`config.mk`:
```
export PLATFORM = ihp-sg13g2
export DESIGN_NAME = regfile_param
export DESIGN_NICKNAME = d
export VERILOG_FILES = /design/src/rtl/regfile_pkg.sv /design/src/rtl/regfile_clear_fsm.sv /design/src/rtl/regfile_param.sv
export SDC_FILE = /design/constraint.sdc
export NUM_CORES = 2
export LEC_CHECK = 0
export BUFFER_PORTS_ARGS = -buffer_cell sg13g2_buf_2
export CELL_PAD_IN_SITES_DETAIL_PLACEMENT = 1
export CELL_PAD_IN_SITES_GLOBAL_PLACEMENT = 1
export CORE_ASPECT_RATIO = 1.1
export CORE_MARGIN = 35
export CORE_UTILIZATION = 30
export CTS_CLUSTER_SIZE = 6
export DETAILED_ROUTE_END_ITERATION = 7
export PLACE_DENSITY_LB_ADDON = 0.1
export SLEW_MARGIN = 40
export SYNTH_ARGS = -nofsm -noshare
export SYNTH_HDL_FRONTEND = slang
export SYNTH_HIERARCHICAL = 1
export SYNTH_SLANG_ARGS = --single-unit
export TNS_END_PERCENT = 20
```
`constraint.sdc`:
```
create_clock -name clk -period 1.8 [get_ports clk]
set_input_delay 0.36 -clock clk [delete_from_list [all_inputs] [get_ports clk]]
set_output_delay 0.36 -clock clk [all_outputs]
set_load 0.05 [all_outputs]
```
`src/rtl/regfile_pkg.sv`:
```
// Shared types and defaults for the parametrised register file and its clear engine.
// The optional write-to-read forwarding is enabled by defining REGFILE_BYPASS_EN.
package regfile_pkg;

  typedef enum logic [1:0] {
    CLEAR_IDLE  = 2'd0,
    CLEAR_SWEEP = 2'd1,
    CLEAR_DONE  = 2'd2
  } clear_state_t;

  localparam int XLEN_DEF     = 32;
  localparam int DEPTH_DEF    = 32;
  localparam int NUM_RD_DEF   = 2;
  localparam int PC_W_DEF     = 8;
  localparam int LINK_REG_DEF = 31;

endpackage

```
`src/rtl/regfile_clear_fsm.sv`:
```
// Sequential clear engine: walks entries 1..DEPTH-1 one per cycle and
// reports progress through clear_busy and a one-cycle clear_done pulse.
module regfile_clear_fsm
  import regfile_pkg::*;
#(
  parameter int DEPTH = DEPTH_DEF,
  parameter int AW    = $clog2(DEPTH)
) (
  input  logic          clk,
  input  logic          rst_n,
  input  logic          clear_req,
  output logic          clear_busy,
  output logic          clear_done,
  output logic          clr_we,
  output logic [AW-1:0] clr_addr
);

  localparam logic [AW-1:0] LAST_IDX = AW'(DEPTH - 1);

  clear_state_t  state, state_next;
  logic [AW-1:0] idx, idx_next;

  always_ff @(posedge clk) begin
    if (!rst_n) begin
      state <= CLEAR_IDLE;
      idx   <= '0;
    end else begin
      state <= state_next;
      idx   <= idx_next;
    end
  end

  // Entry 0 is never stored, so the sweep starts at 1 and stops at the last index.
  always_comb begin
    state_next = state;
    idx_next   = idx;
    case (state)
      CLEAR_IDLE: begin
        if (clear_req) begin
          state_next = CLEAR_SWEEP;
          idx_next   = AW'(1);
        end
      end
      CLEAR_SWEEP: begin
        if (idx == LAST_IDX) state_next = CLEAR_DONE;
        else                 idx_next   = idx + AW'(1);
      end
      CLEAR_DONE: state_next = CLEAR_IDLE;
      default:    state_next = CLEAR_IDLE;
    endcase
  end

  always_comb begin
    clear_busy = (state == CLEAR_SWEEP);
    clear_done = (state == CLEAR_DONE);
    clr_we     = (state == CLEAR_SWEEP);
    clr_addr   = idx;
  end

endmodule

```
`src/rtl/regfile_param.sv`:
```
// Multi-port register file: NUM_RD async reads, data + link write ports, sweep clear.
// Define REGFILE_BYPASS_EN to forward same-cycle accepted writes onto the read ports.
module regfile_param
  import regfile_pkg::*;
#(
  parameter int XLEN     = XLEN_DEF,
  parameter int DEPTH    = DEPTH_DEF,
  parameter int NUM_RD   = NUM_RD_DEF,
  parameter int PC_W     = PC_W_DEF,
  parameter int LINK_REG = LINK_REG_DEF,
  localparam int AW      = $clog2(DEPTH)
) (
  input  logic                   clk,
  input  logic                   rst_n,
  input  logic [NUM_RD*AW-1:0]   rd_addr,
  output logic [NUM_RD*XLEN-1:0] rd_data,
  input  logic                   wr_en,
  input  logic [AW-1:0]          wr_addr,
  input  logic [XLEN-1:0]        wr_data,
  input  logic                   link_en,
  input  logic [PC_W-1:0]        link_data,
  input  logic                   clear_req,
  output logic                   clear_busy,
  output logic                   clear_done
);

  localparam logic [AW-1:0] LINK_ADDR = AW'(LINK_REG);

  logic            clr_we;
  logic [AW-1:0]   clr_addr;
  logic            link_acc;
  logic            data_acc;
  logic [XLEN-1:0] link_ext;

  logic [XLEN-1:0] mem     [1:DEPTH-1];
  logic [XLEN-1:0] rf_view [DEPTH];
  logic            ent_we  [1:DEPTH-1];
  logic [XLEN-1:0] ent_wd  [1:DEPTH-1];

  regfile_clear_fsm #(
    .DEPTH (DEPTH),
    .AW    (AW)
  ) u_clear_fsm (
    .clk        (clk),
    .rst_n      (rst_n),
    .clear_req  (clear_req),
    .clear_busy (clear_busy),
    .clear_done (clear_done),
    .clr_we     (clr_we),
    .clr_addr   (clr_addr)
  );

  assign link_ext = XLEN'(link_data);

  // Priority: sweep clear, then link port, then data port; callers stall on clear_busy.
  always_comb begin
    link_acc = link_en && !clear_busy;
    data_acc = wr_en && !clear_busy && (wr_addr != '0) &&
               !(link_acc && (wr_addr == LINK_ADDR));
    for (int i = 1; i < DEPTH; i++) begin
      ent_we[i] = 1'b0;
      ent_wd[i] = '0;
      if (clr_we && (clr_addr == AW'(i))) begin
        ent_we[i] = 1'b1;
      end else if (link_acc && (i == LINK_REG)) begin
        ent_we[i] = 1'b1;
        ent_wd[i] = link_ext;
      end else if (data_acc && (wr_addr == AW'(i))) begin
        ent_we[i] = 1'b1;
        ent_wd[i] = wr_data;
      end
    end
  end

  always_ff @(posedge clk) begin
    if (!rst_n) begin
      for (int i = 1; i < DEPTH; i++) mem[i] <= '0;
    end else begin
      for (int i = 1; i < DEPTH; i++) begin
        if (ent_we[i]) mem[i] <= ent_wd[i];
      end
    end
  end

  always_comb begin
    rf_view[0] = '0;
    for (int i = 1; i < DEPTH; i++) rf_view[i] = mem[i];
  end

  always_comb begin
    rd_data = '0;
    for (int k = 0; k < NUM_RD; k++) begin
      rd_data[k*XLEN +: XLEN] = rf_view[rd_addr[k*AW +: AW]];
`ifdef REGFILE_BYPASS_EN
      // Accepted writes never target entry 0, so address 0 can never be forwarded.
      if (link_acc && (rd_addr[k*AW +: AW] == LINK_ADDR))
        rd_data[k*XLEN +: XLEN] = link_ext;
      else if (data_acc && (rd_addr[k*AW +: AW] == wr_addr))
        rd_data[k*XLEN +: XLEN] = wr_data;
`endif
    end
  end

endmodule

```
==> metrics <==
multi-input logic area 40,600 um^2; num rows 164; CTS sink cnt 999; Fill cells 23,300; largest net degree at the start of global routing 17; Initial DRT Pass Iterations 5; WL final 365 mm; Slew Viols, Final 0; post-synthesis sequential area ratio 0.462; routed wl Metal4 9.49 mm; RSZ-0062 raised after global routing true; type of destination of the critical path primary output; Tapcells 0; Clock Tree Root buf_16; fin crit share 1.20; final hold vios 0; HP Class input port to flop; antenna violations before repair 13; status finished with violations; Yosys cell types 39; die height 693 um; Max Cap Violations 0; diode count 0; Metal3 routed WL 175 mm; DRC Markers 0; Crit path arrival time 1.80 ns; Avg Cell Area, Syn 20.5 um^2; Leak Pwr 14,100 nW; Post-DRT Antenna Nets 0; I/O Pins 126; WL per Instance 50.9 um; Synth top area share 0.462; fin cells 7,166; CP max FO 3; Yosys reg bits 999; Metal2 WL 180 mm; Syn-to-layout area delta 26.5%; later-pin clock latency in the skew report 0.45 ns; Clock Tree Buf Depth 4; Syn Std Cell Area 106,000 um^2; Sequential Area 49,300 um^2; Clock Skews 0.0145 ns; Starting Density 0.302; Max-slew headroom 0.848; full die area 441,000 um^2; share of cells above drive strength 1 0.207; die width 637 um; yosys warns 5; pins over their fanout limit 1; Synth area leaders dfrbpq_1, mux4_1, a22oi_1; DRT iter0 DRCs 2,619; Setup-failing EPs final 62; port bufs 125; failing checks fanout limit, setup timing; Max IR drop VDD 23.8 mV; vias in the first global route 48,600; fmax 0.463 GHz; crit path time final 2.16 ns; H-tree lvl count 5; Setup Crit Path Kind flop to primary output; Yosys top cell by area dfrbpq_1; Place WS -0.695 ns; clock buffer count from CTS 216; most frequent cells in the layout tiehi, inv_1, dfrbpq_1, a22oi_1, buf_1; commonest non-fill, non-tap cell in the layout tiehi; Nets 7,220; dpl cells 6,810; Worst EP required 1.44 ns; final worst slack -0.358 ns; power per cell area 463 nW/um^2; cells after synthesis 5,175; Hold WS 0.154 ns; CTS tree done; detail-routed via count per cell 6.41; setup tns final -5.77 ns; Critical Path Source Type flop; Power Total 62.1 mW; clock transition at the registers of the reported paths 0.02 ns; HPWL after detailed placement 279 mm; total vias in the final route 45,900; remaining global-route overflow 0; total core area 351,000 um^2; GPL Wtd Cong 0.477; Worst Tran Pin Value 0.380 ns; GR Util All Layers 0.103; first-pass GRT wire length 489 mm
==> path summary, 6_finish.rpt <==
kind | end | cells after the start | start | slack [ns]
worst max-delay path | rd_data[7] | 8 | mem[0][7] | -0.36
worst min-delay path | mem[0][956] | 3 | wr_data[28] | 0.15
worst max register to register | mem[0][746] | 8 | u_clear_fsm/clr_addr[2] | 0.12
worst min register to register | mem[0][111] | 2 | mem[0][111] | 0.31
==> cell usage after synthesis (all sizes together) <==
cell type,number
inv,1010
dfrbpq,999
a22oi,807
buf,617
mux4,492
nand2,410
o21ai,353
mux2,155
a221oi,61
nor3,59
nor2b,38
nor2,37
a21oi,36
nand2b,31
nor4,16
nand3,15
and2,11
or2,8
a21o,6
nand3b,3
and4,2
nand4,2
or3,2
tiehi,2
and3,1
or4,1
xnor2,1
==> worst max-delay path, cell delays in order, from the launching register on <==
cell      delay [ns]
dfrbpq_2        0.20
mux2_1          0.12
a221oi_1        0.17
nor2_2          0.09
a221oi_1        0.35
buf_2           0.18
a221oi_1        0.04
buf_4           0.11
buf_8           0.09
==> per-stage QoR <==
| stage | area, um^2 | utilization |
|---|---|---|
| 2_1_floorplan | 114000 | - |
| 3_3_place_gp | 119000 | 0.338 |
| 3_5_place_dp | 119000 | 0.338 |
| 4_1_cts | 132000 | 0.376 |
| 5_1_grt | 134000 | 0.382 |
| 6_report | 134000 | 0.382 |
==> area by class of cell <==
| cell class | count | area share |
|---|---|---|
| Clock buffer | 224 | 0.0757 |
| Inverter | 1010 | 0.0415 |
| Multi-Input combinational cell | 2547 | 0.303 |
| Sequential cell | 999 | 0.368 |
| Tie cell | 999 | 0.0541 |
| Timing Repair Buffer | 1387 | 0.158 |
==> state kept, by name (all words and copies together), names as in the netlist <==
signal                cells
u_clear_fsm/state         2
u_clear_fsm/clr_addr      5
mem                     992
==> where the power goes <==
part           internal (mW)  switching (mW)  total, mW
Combinational           2.56            2.57       5.13
Clock                   18.0            8.56       26.6
Sequential              30.3          0.0779       30.4
==> cell families after synthesis <==
kind of cell	after synthesis	synth area share
other	2	0.000137
buffers and inverters	1627	0.158
and+or+nand+nor	636	0.0514
muxes	647	0.203
DFF	999	0.462
AOI/OAI and AO/OA	1263	0.125
xor gates and xnor gates	1	0.000137
==> routing by layer <==
| layer | global-route usage | part of all wire |
|---|---|---|
| Metal3 | 0.182 | 0.48 |
| Metal4 | 0.00352 | 0.026 |
| Metal2 | 0.232 | 0.49 |
| Metal5 | 0 | 0.00052 |
==> timing repair <==
action | in CTS | in global routing
hold buffers | 14 | 1
gates resized for setup | 359 | 289
hold endpoints to repair | 20 | 1
setup buffers | 51 | 82
pin swaps | 79 | 136
setup endpoints to repair | 114 | 623
Power figures use the tool's default switching activity.
